<file path="config.mk">
export PLATFORM = ihp-sg13g2
export DESIGN_NAME = layer_sequencer
export DESIGN_NICKNAME = d
export VERILOG_FILES = /design/src/rtl/layer_sequencer.sv
export SDC_FILE = /design/constraint.sdc
export NUM_CORES = 1
export LEC_CHECK = 0
export ABC_AREA = 1
export ABC_CLOCK_PERIOD_IN_PS = 2100
export BUFFER_PORTS_ARGS = -buffer_cell sg13g2_buf_2
export CORE_ASPECT_RATIO = 1.25
export CORE_MARGIN = 30
export CORE_UTILIZATION = 56
export DETAILED_ROUTE_END_ITERATION = 10
export GPL_TIMING_DRIVEN = 1
export PLACE_DENSITY = 0.9
export SLEW_MARGIN = 20
export SYNTH_ARGS = -nofsm -noshare
export SYNTH_HDL_FRONTEND = slang
export SYNTH_SLANG_ARGS = --single-unit
</file>
<file path="constraint.sdc">
create_clock -name clk -period 2.1 [get_ports clk]
set_input_delay 0.42 -clock clk [delete_from_list [all_inputs] [get_ports clk]]
set_output_delay 0.42 -clock clk [all_outputs]
set_load 0.02 [all_outputs]
</file>
<file path="src/rtl/layer_sequencer.sv">
// layer_sequencer: drives one neural-network layer through an external
// non-linear unit. It optionally loads M biases, pulses nl_start, then feeds
// M*P matrix elements one at a time. Each activated result is forwarded on
// out_data. A watchdog per element flags err and drops back to IDLE.
//
// Ports
//   clk, rst                      clock, synchronous active-high reset
//   cmd_valid/cmd_ready           layer command handshake
//   cmd_act, cmd_load_bias        activation code, bias preload request
//   abort                         synchronous abort to IDLE
//   bias_valid/bias_ready/bias_data   bias stream (M entries)
//   in_valid/in_ready/in_data     matrix element stream
//   nl_*                          interface to the non-linear layer unit
//   out_valid/out_data            activated results (no backpressure)
//   busy/done/err                 status
module layer_sequencer #(
  parameter int unsigned M          = 3,
  parameter int unsigned P          = 3,
  parameter int unsigned DATA_WIDTH = 8,
  parameter int unsigned TIMEOUT    = 64
) (
  input  logic                      clk,
  input  logic                      rst,
  input  logic                      cmd_valid,
  output logic                      cmd_ready,
  input  logic [1:0]                cmd_act,
  input  logic                      cmd_load_bias,
  input  logic                      abort,
  input  logic                      bias_valid,
  output logic                      bias_ready,
  input  logic [DATA_WIDTH-1:0]     bias_data,
  input  logic                      in_valid,
  output logic                      in_ready,
  input  logic [2*DATA_WIDTH-1:0]   in_data,
  output logic                      nl_start,
  output logic [1:0]                nl_activation_type,
  output logic [2*DATA_WIDTH-1:0]   nl_matrix_result,
  output logic                      nl_matrix_valid,
  output logic [DATA_WIDTH-1:0]     nl_bias_in,
  output logic                      nl_bias_wen,
  output logic [$clog2(M)-1:0]      nl_bias_addr,
  input  logic [2*DATA_WIDTH-1:0]   nl_app_result,
  input  logic                      nl_app_done,
  output logic                      out_valid,
  output logic [2*DATA_WIDTH-1:0]   out_data,
  output logic                      busy,
  output logic                      done,
  output logic                      err
);

  localparam int unsigned RW  = 2 * DATA_WIDTH;
  localparam int unsigned AW  = $clog2(M);
  localparam int unsigned NEL = M * P;
  localparam int unsigned CW  = $clog2(M * P + 1);
  localparam int unsigned TW  = $clog2(TIMEOUT + 1);

  typedef enum logic [2:0] {
    IDLE, LOAD_BIAS, START, FEED, WAIT_RES, FINISH
  } state_t;

  state_t          r_state, w_state;
  logic [CW-1:0]   r_elem_cnt, w_elem_cnt;
  logic [AW-1:0]   r_bias_idx, w_bias_idx;
  logic [TW-1:0]   r_wait_cnt, w_wait_cnt;

  logic            r_cmd_ready, w_cmd_ready;
  logic            r_bias_ready, w_bias_ready;
  logic            r_in_ready, w_in_ready;
  logic            r_start, w_start;
  logic [1:0]      r_act, w_act;
  logic [RW-1:0]   r_mat_res, w_mat_res;
  logic            r_mat_valid, w_mat_valid;
  logic [DATA_WIDTH-1:0] r_bias_in, w_bias_in;
  logic            r_bias_wen, w_bias_wen;
  logic [AW-1:0]   r_bias_addr, w_bias_addr;
  logic            r_out_valid, w_out_valid;
  logic [RW-1:0]   r_out_data, w_out_data;
  logic            r_busy, w_busy;
  logic            r_done, w_done;
  logic            r_err, w_err;

  // State, counters and all outputs are registered from their next values.
  always_ff @(posedge clk) begin
    if (rst) begin
      r_state      <= IDLE;
      r_elem_cnt   <= '0;
      r_bias_idx   <= '0;
      r_wait_cnt   <= '0;
      r_cmd_ready  <= 1'b1;
      r_bias_ready <= 1'b0;
      r_in_ready   <= 1'b0;
      r_start      <= 1'b0;
      r_act        <= 2'b00;
      r_mat_res    <= '0;
      r_mat_valid  <= 1'b0;
      r_bias_in    <= '0;
      r_bias_wen   <= 1'b0;
      r_bias_addr  <= '0;
      r_out_valid  <= 1'b0;
      r_out_data   <= '0;
      r_busy       <= 1'b0;
      r_done       <= 1'b0;
      r_err        <= 1'b0;
    end else begin
      r_state      <= w_state;
      r_elem_cnt   <= w_elem_cnt;
      r_bias_idx   <= w_bias_idx;
      r_wait_cnt   <= w_wait_cnt;
      r_cmd_ready  <= w_cmd_ready;
      r_bias_ready <= w_bias_ready;
      r_in_ready   <= w_in_ready;
      r_start      <= w_start;
      r_act        <= w_act;
      r_mat_res    <= w_mat_res;
      r_mat_valid  <= w_mat_valid;
      r_bias_in    <= w_bias_in;
      r_bias_wen   <= w_bias_wen;
      r_bias_addr  <= w_bias_addr;
      r_out_valid  <= w_out_valid;
      r_out_data   <= w_out_data;
      r_busy       <= w_busy;
      r_done       <= w_done;
      r_err        <= w_err;
    end
  end

  // Next-state and next-output logic.
  always_comb begin
    w_state     = r_state;
    w_elem_cnt  = r_elem_cnt;
    w_bias_idx  = r_bias_idx;
    w_wait_cnt  = r_wait_cnt;
    w_act       = r_act;
    w_mat_res   = r_mat_res;
    w_bias_in   = r_bias_in;
    w_bias_addr = r_bias_addr;
    w_out_data  = r_out_data;
    w_err       = r_err;
    w_mat_valid = 1'b0;
    w_bias_wen  = 1'b0;
    w_out_valid = 1'b0;

    if (abort) begin
      w_state    = IDLE;
      w_elem_cnt = '0;
      w_bias_idx = '0;
      w_wait_cnt = '0;
    end else begin
      case (r_state)
        IDLE: begin
          if (cmd_valid) begin
            w_act      = cmd_act;
            w_elem_cnt = '0;
            w_bias_idx = '0;
            w_err      = 1'b0;
            w_state    = cmd_load_bias ? LOAD_BIAS : START;
          end
        end
        LOAD_BIAS: begin
          if (bias_valid) begin
            w_bias_wen  = 1'b1;
            w_bias_in   = bias_data;
            w_bias_addr = r_bias_idx;
            if (r_bias_idx == AW'(M - 1)) begin
              w_bias_idx = '0;
              w_state    = START;
            end else begin
              w_bias_idx = r_bias_idx + AW'(1);
            end
          end
        end
        START: w_state = FEED;
        FEED: begin
          if (in_valid) begin
            w_mat_res   = in_data;
            w_mat_valid = 1'b1;
            w_wait_cnt  = '0;
            w_state     = WAIT_RES;
          end
        end
        WAIT_RES: begin
          // Completion is checked first so a same-cycle timeout is not an error.
          if (nl_app_done) begin
            w_out_data  = nl_app_result;
            w_out_valid = 1'b1;
            w_elem_cnt  = r_elem_cnt + CW'(1);
            w_state     = (r_elem_cnt == CW'(NEL - 1)) ? FINISH : FEED;
          end else if (r_wait_cnt == TW'(TIMEOUT - 1)) begin
            w_err      = 1'b1;
            w_wait_cnt = '0;
            w_elem_cnt = '0;
            w_state    = IDLE;
          end else begin
            w_wait_cnt = r_wait_cnt + TW'(1);
          end
        end
        FINISH:  w_state = IDLE;
        default: w_state = IDLE;
      endcase
    end

    // State-decoded outputs are taken from the next state so they line up
    // with the state register.
    w_cmd_ready  = (w_state == IDLE);
    w_bias_ready = (w_state == LOAD_BIAS);
    w_in_ready   = (w_state == FEED);
    w_start      = (w_state == START);
    w_done       = (w_state == FINISH);
    w_busy       = (w_state != IDLE);
  end

  assign cmd_ready          = r_cmd_ready;
  assign bias_ready         = r_bias_ready;
  assign in_ready           = r_in_ready;
  assign nl_start           = r_start;
  assign nl_activation_type = r_act;
  assign nl_matrix_result   = r_mat_res;
  assign nl_matrix_valid    = r_mat_valid;
  assign nl_bias_in         = r_bias_in;
  assign nl_bias_wen        = r_bias_wen;
  assign nl_bias_addr       = r_bias_addr;
  assign out_valid          = r_out_valid;
  assign out_data           = r_out_data;
  assign busy               = r_busy;
  assign done               = r_done;
  assign err                = r_err;

endmodule

</file>
==> impl_metrics.tcl, run 1 <==
set metrics [dict create \
    finalClockSkew_ns 0.00650 \
    rsz0062_at_grt "false" \
    cp.arrival_ns 1.60 \
    cts_sinks 70 \
    setup_violations 0 \
    grt_pass1_wl_mm 18.9 \
    area_delta_synth_final_pct 33.4 \
    die-area_sq_um 25800 \
    die_h_um 172 \
    hpwl_mm 10.7 \
    route.metal3.wl_mm 5.13 \
    via_per_inst 5.09 \
    fin_crit_ns 1.40 \
    yosysTopAreaCellShare 0.608 \
    clock.fmax_mhz 713 \
    h-tree-depth 4 \
    synth_ff_type "dfrbpq_1" \
    grt_pass1_vias 2736 \
    pre_cts_ws_ns 0.589 \
    end_kind "flip-flop" \
    cts_hold_buffers 0 \
    worstHoldPathCells 2 \
    nets 586 \
    clk_latency_ns 0.33 \
    p_clk_frac 0.328 \
    relSlewSlack 0.887 \
    power_frac_comb 0.042 \
    syn_area_per_cell_sq_um 16.7 \
    ys_seq_area_frac 0.608 \
    reg2reg_depth 8 \
    final_layout_size_suffix_gt1_frac 0.246 \
    cts_resized 0 \
    ios 104 \
    start_kind "flip-flop" \
    p_seq_frac 0.630 \
    grt_antenna_before_repair 0 \
    placementRows 29 \
    numPortBuffers 103 \
    clk_pin_slew_ns 0.03 \
    gp_congestion 0.568 \
    routedWlPerCell_um 23.8 \
    cts_buffers 17 \
    netlist_instances 338 \
    postCtsSetupRepairBufs 0 \
    status "finished with violations" \
    worst_pin_slew_ns 0.283 \
    n_tap_cell 0 \
    crit_type "flip-flop to flip-flop" \
    ys_seq_elements 70 \
    crit_required_ns 2.29 \
    synth_area_sq_um 5640 \
    ys_top_cells_by_area "dfrbpq_1 61%, o21ai_1 9.0%, a21oi_1 8.7%" \
    dr.pass1.iters 4 \
    layout.core_utilization 0.769 \
    cts_buffer_depth 2 \
    yosysWarnings 1 \
    core_area_sq_um 9790 \
    setup_slack_ns 0.697 \
    die_w_um 150 \
    grtUsageTotal 0.0680 \
    synth_commonest_cells "70 x dfrbpq_1, 63 x inv_1, 56 x o21ai_1, 54 x a21oi_1, 19 x nand2_1" \
    wirelength_metal2_mm 7.42 \
    yosysTopAreaCell "dfrbpq_1" \
    min_path_type "input port to flip-flop" \
    p_switching_mw 0.445 \
    critPathMaxFanout 8 \
    drc 0 \
    synthDistinctLibCells 28 \
    p_leak_nw 182 \
    cts_tree "built" \
    slew_violations 0 \
    violations "max-fanout violations" \
    metal4_length_um 407 \
    p_int_mw 2.45 \
    powerDensity_nw_per_um2 385 \
    antenna_left 0 \
    drt_iter0_markers 162 \
    finalHoldViolations 0 \
    fillers 447 \
    wl_mm 13.0 \
    finalCritPeriodShare 0.668 \
    antennaDiodeCount 0 \
    drv_cap 0 \
    ir_worst_vdd_uv 5530 \
    grt-ovfl-total 0 \
    grt_max_degree 17 \
    p_sw_frac 0.154 \
    drv_fanout 1 \
    vias 2769 \
    setup_tns_ns 0 \
    yosysMostFrequentCell "dfrbpq_1" \
    cts_root_buf "buf_4" \
    initial_core_util 0.577 \
]
[sequential cells by signal, summed over array words and instances (netlist names), 2 cells and up]
signal              flops
nl_bias_addr            2
r_state                 3
out_data               16
r_wait_cnt              7
r_bias_idx              2
nl_activation_type      2
r_elem_cnt              4
nl_bias_in              8
nl_matrix_result       16
[logic make-up (layout without fill, tap and decap cells)]
logic type,Yosys count,in the layout,synth area share
DFF,70,70,0.608
AOI/OAI and AO/OA,112,112,0.181
buffers and inverters,79,216,0.0903
xor gates and xnor gates,1,1,0.00257
and+or+nand+nor,75,75,0.117
other,1,70,0.00129
[path summary, 6_finish.rpt]
path	from	to	slack [ns]
max	r_state[2]$_SDFF_PP0_	out_data[3]$_SDFFE_PP0P_	0.70
min	rst	nl_bias_wen$_SDFF_PP0_	0.26
max reg2reg	r_state[2]$_SDFF_PP0_	out_data[3]$_SDFFE_PP0P_	0.70
min reg2reg	r_wait_cnt[6]$_SDFFE_PP0P_	r_wait_cnt[6]$_SDFFE_PP0P_	0.28
[cell type report]
cell class                 count  area (sq um)  share of cell area
sequential                    70          3430               0.455
multi-input combinational    188          1700               0.226
timing repair buffer         123          1080               0.143
tie                           70           508              0.0675
clock buffer                  17           392              0.0520
inverter                      66           368              0.0489
clock inverter                10          54.4             0.00723
[cells in the final DEF (no fill, tap or decap), drive strengths merged]
cell type	count
buf	140
inv	76
xnor2	1
a21oi	54
dfrbpq	70
nand3b	2
nor3	12
and2	1
a21o	1
nand4	2
and3	1
a22oi	1
nand3	7
nand2	23
nand2b	1
o21ai	56
nor2b	5
tiehi	70
nor2	21
[power groups by stage]
stage	Clock (mW)	Sequential, mW	Combinational [mW]
4_1_cts	0.969	1.82	0.118
6_report	0.951	1.83	0.122
5_1_grt	1.01	1.82	0.136
2_1_floorplan	0	1.85	0.0552
3_3_place_gp	0	1.84	0.115
3_5_place_dp	0	1.84	0.118
[routing by layer]
layer	global-route usage	up-vias	share of wire
Metal4	0.00198	0	0.031
Metal1	-	1487	-
Metal2	0.187	1225	0.57
Metal5	0	-	0
Metal3	0.0940	57	0.40
[critical path, stage by stage (launching register included)]
cell and delay, ns:
dfrbpq_1 0.24, inv_4 0.06, nor3_2 0.14, nand2_2 0.15, nor2_2 0.18, buf_1 0.18, buf_1 0.16, o21ai_1 0.08
a21oi_1 0.08
[metrics by stage]
step,area (sq um),instances,hold WS [ns],total power [mW]
floorplan,6150,407,0.254,1.90
global placement,7080,517,0.267,1.96
detailed placement,7080,517,0.276,1.96
CTS,7530,544,0.246,2.91
global route,7530,544,0.244,2.97
finish,7530,544,0.257,2.90
(Power assumes the default switching activity.)
==> run 2: changes to the inputs <==
--- a/config.mk
+++ b/config.mk
@@ -5,15 +5,15 @@
 export SDC_FILE = /design/constraint.sdc
 export NUM_CORES = 1
 export LEC_CHECK = 0
-export ABC_AREA = 1
-export ABC_CLOCK_PERIOD_IN_PS = 2100
+export ABC_AREA = 0
+export ABC_CLOCK_PERIOD_IN_PS = 1200
 export BUFFER_PORTS_ARGS = -buffer_cell sg13g2_buf_2
 export CORE_ASPECT_RATIO = 1.25
 export CORE_MARGIN = 30
-export CORE_UTILIZATION = 56
+export CORE_UTILIZATION = 47
 export DETAILED_ROUTE_END_ITERATION = 10
 export GPL_TIMING_DRIVEN = 1
-export PLACE_DENSITY = 0.9
+export PLACE_DENSITY = 0.81
 export SLEW_MARGIN = 20
 export SYNTH_ARGS = -nofsm -noshare
 export SYNTH_HDL_FRONTEND = slang
==> constraint.sdc (replaced) <==
create_clock -name clk -period 1.2 [get_ports clk]
set_input_delay 0.24 -clock clk [delete_from_list [all_inputs] [get_ports clk]]
set_output_delay 0.24 -clock clk [all_outputs]
set_load 0.02 [all_outputs]
==> run 2 against run 1 <==
  * The run still ends with max-fanout violations unresolved
  * Clock skew decreased by 0.0041 ns
  * Die area increased by 12%
  * Sequential share of layout area decreased by 1.5 points
  * Design area increased by 3.6%
  * Via count increased by 4.1%
  * Synthesized cell count decreased by 0.30%
  * Register-to-register slack got worse by 0.66 ns
  * Sequential cell count unchanged
  * Critical path depth decreased by 3
  * Maximum frequency increased by 20%
  * Largest cell class unchanged
==> impl_metrics.tcl, run 2 <==
set metrics [dict create \
    status "finished with violations" \
    violations "max-fanout violations" \
    cts_sinks 70 \
    nets 594 \
    route.metal3.wl_mm 5.04 \
    h-tree-depth 4 \
    initial_core_util 0.480 \
    synth_compound_area_frac 0.127 \
    crit_type "flip-flop to flip-flop" \
    yosysTopAreaCell "dfrbpq_1" \
    synth_commonest_cells "93 x nand2_1, 70 x dfrbpq_1, 60 x a21oi_1, 23 x nor2_1, 18 x buf_1" \
    core_area_sq_um 11800 \
    start_kind "flip-flop" \
    die-area_sq_um 29000 \
    vias 2883 \
    yosysWarnings 1 \
    grt_pass1_wl_mm 19.9 \
    final_layout_size_suffix_gt1_frac 0.268 \
    drv_fanout 1 \
    drv_cap 0 \
    dr.pass1.iters 4 \
    setup_slack_ns 0.0319 \
    cts_buffer_depth 2 \
    die_w_um 158 \
    layout_commonest_cell "buf_2" \
    grt_antenna_before_repair 0 \
    placementRows 32 \
    ir_worst_vdd_uv 9730 \
    fin_crit_ns 1.17 \
    numPortBuffers 103 \
    die_h_um 183 \
    cts_tree "built" \
    cts_buffers 17 \
    final_cell_mix "111 x buf_2, 92 x nand2_1, 70 x tiehi, 68 x dfrbpq_1, 60 x a21oi_1" \
    finalClockSkew_ns 0.00243 \
    clk_pin_slew_ns 0.03 \
    ios 104 \
    synthDistinctLibCells 26 \
    synth_area_sq_um 5680 \
    fillers 624 \
    wl_mm 13.4 \
    metal4_length_um 316 \
    drc 0 \
    slew_violations 0 \
    min_path_type "input port to flip-flop" \
    relSlewSlack 0.901 \
    routedWlPerCell_um 24.1 \
    hpwl_mm 11.1 \
    drt_iter0_markers 135 \
    power_mw 5.09 \
    grt-ovfl-total 0 \
    synth_comb_area_leader "simple AND/OR/NAND/NOR gates" \
    pre_cts_ws_ns -0.0445 \
    n_tap_cell 0 \
    cp.arrival_ns 1.38 \
    place_area_sq_um 7240 \
    synth-xor-area-share 0 \
    via_per_inst 5.18 \
    synthMuxAreaShare 0.00351 \
    rsz0062_at_grt "false" \
    use_metal3 0.0864 \
    worst_pin_slew_ns 0.249 \
    powerDensity_nw_per_um2 653 \
    ys_top_cells_by_area "dfrbpq_1 60%, nand2_1 12%, a21oi_1 9.6%" \
    hold-worst-slack_ns 0.0806 \
    critPathMaxFanout 3 \
    synth_ff_type "dfrbpq_1" \
    finalCritPeriodShare 0.973 \
    grt_use_metal4 0 \
    cts_root_buf "buf_4" \
    end_kind "flip-flop" \
    netlist_instances 337 \
    yosysTopAreaCellShare 0.604 \
    grt_use_metal2 0.178 \
    grtUsageTotal 0.0638 \
    clock.fmax_mhz 856 \
    gp_congestion 0.557 \
    grt_pass1_vias 2905 \
    crit_required_ns 1.42 \
    antenna_left 0 \
    setup_violations 0 \
    syn_area_per_cell_sq_um 16.9 \
    grt.busiest_layer "Metal2" \
    synthSimpleGateAreaFrac 0.233 \
    ys_seq_area_frac 0.604 \
    area_delta_synth_final_pct 37.3 \
    wirelength_metal2_mm 8.04 \
    ys_seq_elements 70 \
    yosysMostFrequentCell "nand2_1" \
    antennaDiodeCount 0 \
    design_area_sq_um 7800 \
    clk_latency_ns 0.33 \
    grt_max_degree 17 \
    p_leak_nw 291 \
    finalHoldViolations 0 \
]
## run 2: cell types whose count changed after synthesis, moves of 12 or more
| cell | delta |
|---|---|
| nand2_1 | +74 |
| buf_1 | +12 |
| inv_1 | -57 |
| o21ai_1 | -46 |
## run 2: routing by layer
metal   share of wire  vias up
Metal1              -     1539
Metal2           0.60     1275
Metal3           0.38       67
Metal4          0.024        2
Metal5       0.000075        -
## run 2: final timing paths
path,slack (ns),endpoint,startpoint,cells past startpoint
setup / recovery,0.03,busy$_SDFF_PP0_,r_wait_cnt[3]$_SDFFE_PP0P_,5
hold / removal,0.08,nl_bias_in[1]$_SDFFE_PP0P_,bias_data[1],3
setup reg to reg,0.03,busy$_SDFF_PP0_,r_wait_cnt[3]$_SDFFE_PP0P_,5
hold reg to reg,0.27,r_wait_cnt[6]$_SDFFE_PP0P_,r_wait_cnt[6]$_SDFFE_PP0P_,2
## run 2: through the flow
step           instances  TNS [ns]  utilization
2_1_floorplan        406         0            -
3_3_place_gp         524         0        0.612
3_5_place_dp         524    -0.152        0.612
4_1_cts              556         0        0.653
5_1_grt              557         0        0.658
6_report             557         0        0.658
## run 2: cells by family after synthesis
logic type	Yosys count
AO/OA/AOI/OAI	77
buffers and inverters	26
flip-flops	70
multiplexers	1
other	1
AND/OR/NAND/NOR	162
## run 2: final cells by class
type / instances / area (sq um) / share of cell area
tie: 70 / 508 / 0.0651
clock buffer: 22 / 428 / 0.0549
inverter: 8 / 47.2 / 0.00605
multi-input combinational: 240 / 2090 / 0.268
timing repair buffer: 137 / 1240 / 0.159
sequential: 70 / 3430 / 0.440
clock inverter: 10 / 54.4 / 0.00698
## run 2: repair_timing
action,4_1_cts,5_1_grt
hold buffers,0,0
gates resized for setup,3,17
setup endpoints to repair,14,48
setup buffers,0,1
pin swaps,0,1
## run 2: worst max-delay path, stage by stage (launching register included)
cell and delay (ns):
dfrbpq_1 0.20, and4_2 0.20, nand4_1 0.14, a221oi_1 0.24, nand4_1 0.16, and2_1 0.11
## run 2: power by group
group          switching, mW  internal [mW]
combinational          0.110         0.0749
clock                  0.655           1.07
sequential           0.00498           3.17
total                  0.770           4.32
==> run 3: changes to the inputs <==
--- a/config.mk
+++ b/config.mk
@@ -5,7 +5,7 @@
 export SDC_FILE = /design/constraint.sdc
 export NUM_CORES = 1
 export LEC_CHECK = 0
-export ABC_AREA = 0
+export ABC_AREA = 1
 export ABC_CLOCK_PERIOD_IN_PS = 1200
 export BUFFER_PORTS_ARGS = -buffer_cell sg13g2_buf_2
 export CORE_ASPECT_RATIO = 1.25
==> run 3 against run 2 <==
  * The run still ends with max-fanout violations unresolved
  * Wire length shrank 3.1%
  * Die area shrank 0.41%
  * Setup slack gained 0.056 ns
  * Global-route usage shrank 0.28 points
  * Count of clock-buffer cells in the layout shrank 5
  * Maximum frequency grew 5.1%
  * Clock power shrank 3%
  * Utilization shrank 0.46 points
  * Worst hold slack lost 0.0094 ns
  * Critical endpoint is now nl_bias_in[2]$_SDFFE_PP0P_
==> impl_metrics.tcl, run 3 (synthesized netlist as in run 1, its figures left out) <==
set metrics [dict create \
    fillers 600 \
    relSlewSlack 0.915 \
    seq_area_sq_um 3430 \
    regToRegSetupSlack_ns 0.09 \
    worst_pin_slew_ns 0.213 \
    grt_max_degree 17 \
    min_path_type "input port to flip-flop" \
    wl_mm 13.0 \
    die_h_um 183 \
    cts_tree "built" \
    finalCritPeriodShare 0.926 \
    grt-ovfl-total 0 \
    final_layout_size_suffix_gt1_frac 0.273 \
    numPortBuffers 103 \
    drt_iter0_markers 107 \
    cp.arrival_ns 1.32 \
    multi_input_area_sq_um 1700 \
    h-tree-depth 4 \
    routedWlPerCell_um 23.3 \
    violations "max-fanout violations" \
    grt_pass1_vias 2760 \
    min_to "out_data[7]$_SDFFE_PP0P_" \
    vias 2761 \
    slew_violations 0 \
    clk_latency_ns 0.33 \
    holdCritStartpoint "nl_app_result[7]" \
    via_per_inst 4.96 \
    power_mw 5.08 \
    die-area_sq_um 28800 \
    cts_root_buf "buf_4" \
    powerDensity_nw_per_um2 659 \
    hold-worst-slack_ns 0.0712 \
    gp_congestion 0.579 \
    reg2reg_from "r_state[0]$_SDFF_PP0_" \
    status "finished with violations" \
    cts_buffers 17 \
    cts_sinks 70 \
    final_cell_mix "111 x buf_2, 72 x inv_1, 70 x tiehi, 69 x dfrbpq_1, 56 x o21ai_1" \
    crit_required_ns 1.41 \
    core_area_sq_um 11800 \
    setup_violations 0 \
    nets 599 \
    dr.pass1.iters 4 \
    grt_pass1_wl_mm 18.8 \
    finalHoldViolations 0 \
    worstHoldPathCells 3 \
    drc 0 \
    n_tap_cell 0 \
    r2r_end "nl_bias_in[2]$_SDFFE_PP0P_" \
    finalClockSkew_ns 0.00547 \
    layout_commonest_cell "buf_2" \
    placementRows 32 \
    area_delta_synth_final_pct 36.5 \
    fin_crit_ns 1.11 \
    grtUsageTotal 0.0610 \
    cts_hold_buffers 0 \
    setup_slack_ns 0.0883 \
    die_w_um 158 \
    grt_antenna_before_repair 0 \
    clk_pin_slew_ns 0.03 \
    antenna_left 0 \
    end_kind "flip-flop" \
    ir_worst_vdd_uv 7010 \
    cts_buffer_depth 2 \
    crit_type "flip-flop to flip-flop" \
    drv_cap 0 \
    reg2reg_depth 7 \
    p_leak_nw 298 \
    clock.fmax_mhz 900 \
    hpwl_mm 10.8 \
    start_kind "flip-flop" \
    ios 104 \
    critPathMaxFanout 6 \
    drv_fanout 1 \
    pre_cts_ws_ns -0.00427 \
    antennaDiodeCount 0 \
    initial_core_util 0.479 \
    layout.core_utilization 0.654 \
]
==> run 3: where the power goes <==
part	switching, mW	internal [mW]	total, mW
Sequential	0.00951	3.18	3.19
Clock	0.642	1.03	1.67
Combinational	0.134	0.0843	0.219
==> run 3: worst max-delay path by stage <==
stage               depth (start not counted)  slack [ns]                               end             startpoint
global route                                7      -0.009        nl_bias_in[2]$_SDFFE_PP0P_  r_state[0]$_SDFF_PP0_
floorplan                                   6        0.25        r_wait_cnt[2]$_SDFFE_PP0P_  r_state[0]$_SDFF_PP0_
detailed placement                          7      -0.004  nl_matrix_result[9]$_SDFFE_PP0P_               in_valid
global placement                            7        0.05  nl_matrix_result[1]$_SDFFE_PP0P_               in_valid
finish                                      7        0.09        nl_bias_in[2]$_SDFFE_PP0P_  r_state[0]$_SDFF_PP0_
CTS                                         6        0.02  nl_matrix_result[9]$_SDFFE_PP0P_  r_state[0]$_SDFF_PP0_
==> run 3: critical path, cell delays in order, from the launching register on <==
cell and delay, ns:
dfrbpq_1 0.24, nand3b_1 0.18, inv_2 0.08, nand3_1 0.10, buf_2 0.13, buf_1 0.12
o21ai_1 0.10, a21oi_1 0.05
==> run 3: layout make-up <==
type	instances	area share
clock buffers	17	0.0509
clock inverters	10	0.00706
tie cells	70	0.0659
repair buffers	136	0.162
inverters	66	0.0480
multi-input cells	188	0.221
flip-flops and latches	70	0.445
==> run 3: metal layers <==
| metal | GRT usage | wire [um] | vias to the layer above |
|---|---|---|---|
| Metal2 | 0.169 | 7760 | 1190 |
| Metal1 | - | - | 1517 |
| Metal4 | 0 | 242 | 0 |
| Metal5 | 0 | 0 | - |
| Metal3 | 0.0838 | 4990 | 54 |
==> run 3: metrics by stage <==
| step | std cells | area (sq um) | setup TNS (ns) |
|---|---|---|---|
| after CTS | 552 | 7650 | 0 |
| after floorplan | 407 | 6150 | 0 |
| after global placement | 525 | 7200 | 0 |
| final | 557 | 7710 | 0 |
| after global routing | 557 | 7710 | -0.00889 |
| after detailed placement | 525 | 7200 | -0.00427 |
==> run 3: repair_timing <==
item	4_1_cts	5_1_grt
setup buffers	0	5
gates resized for setup	0	3
endpoints found under the setup margin	0	30
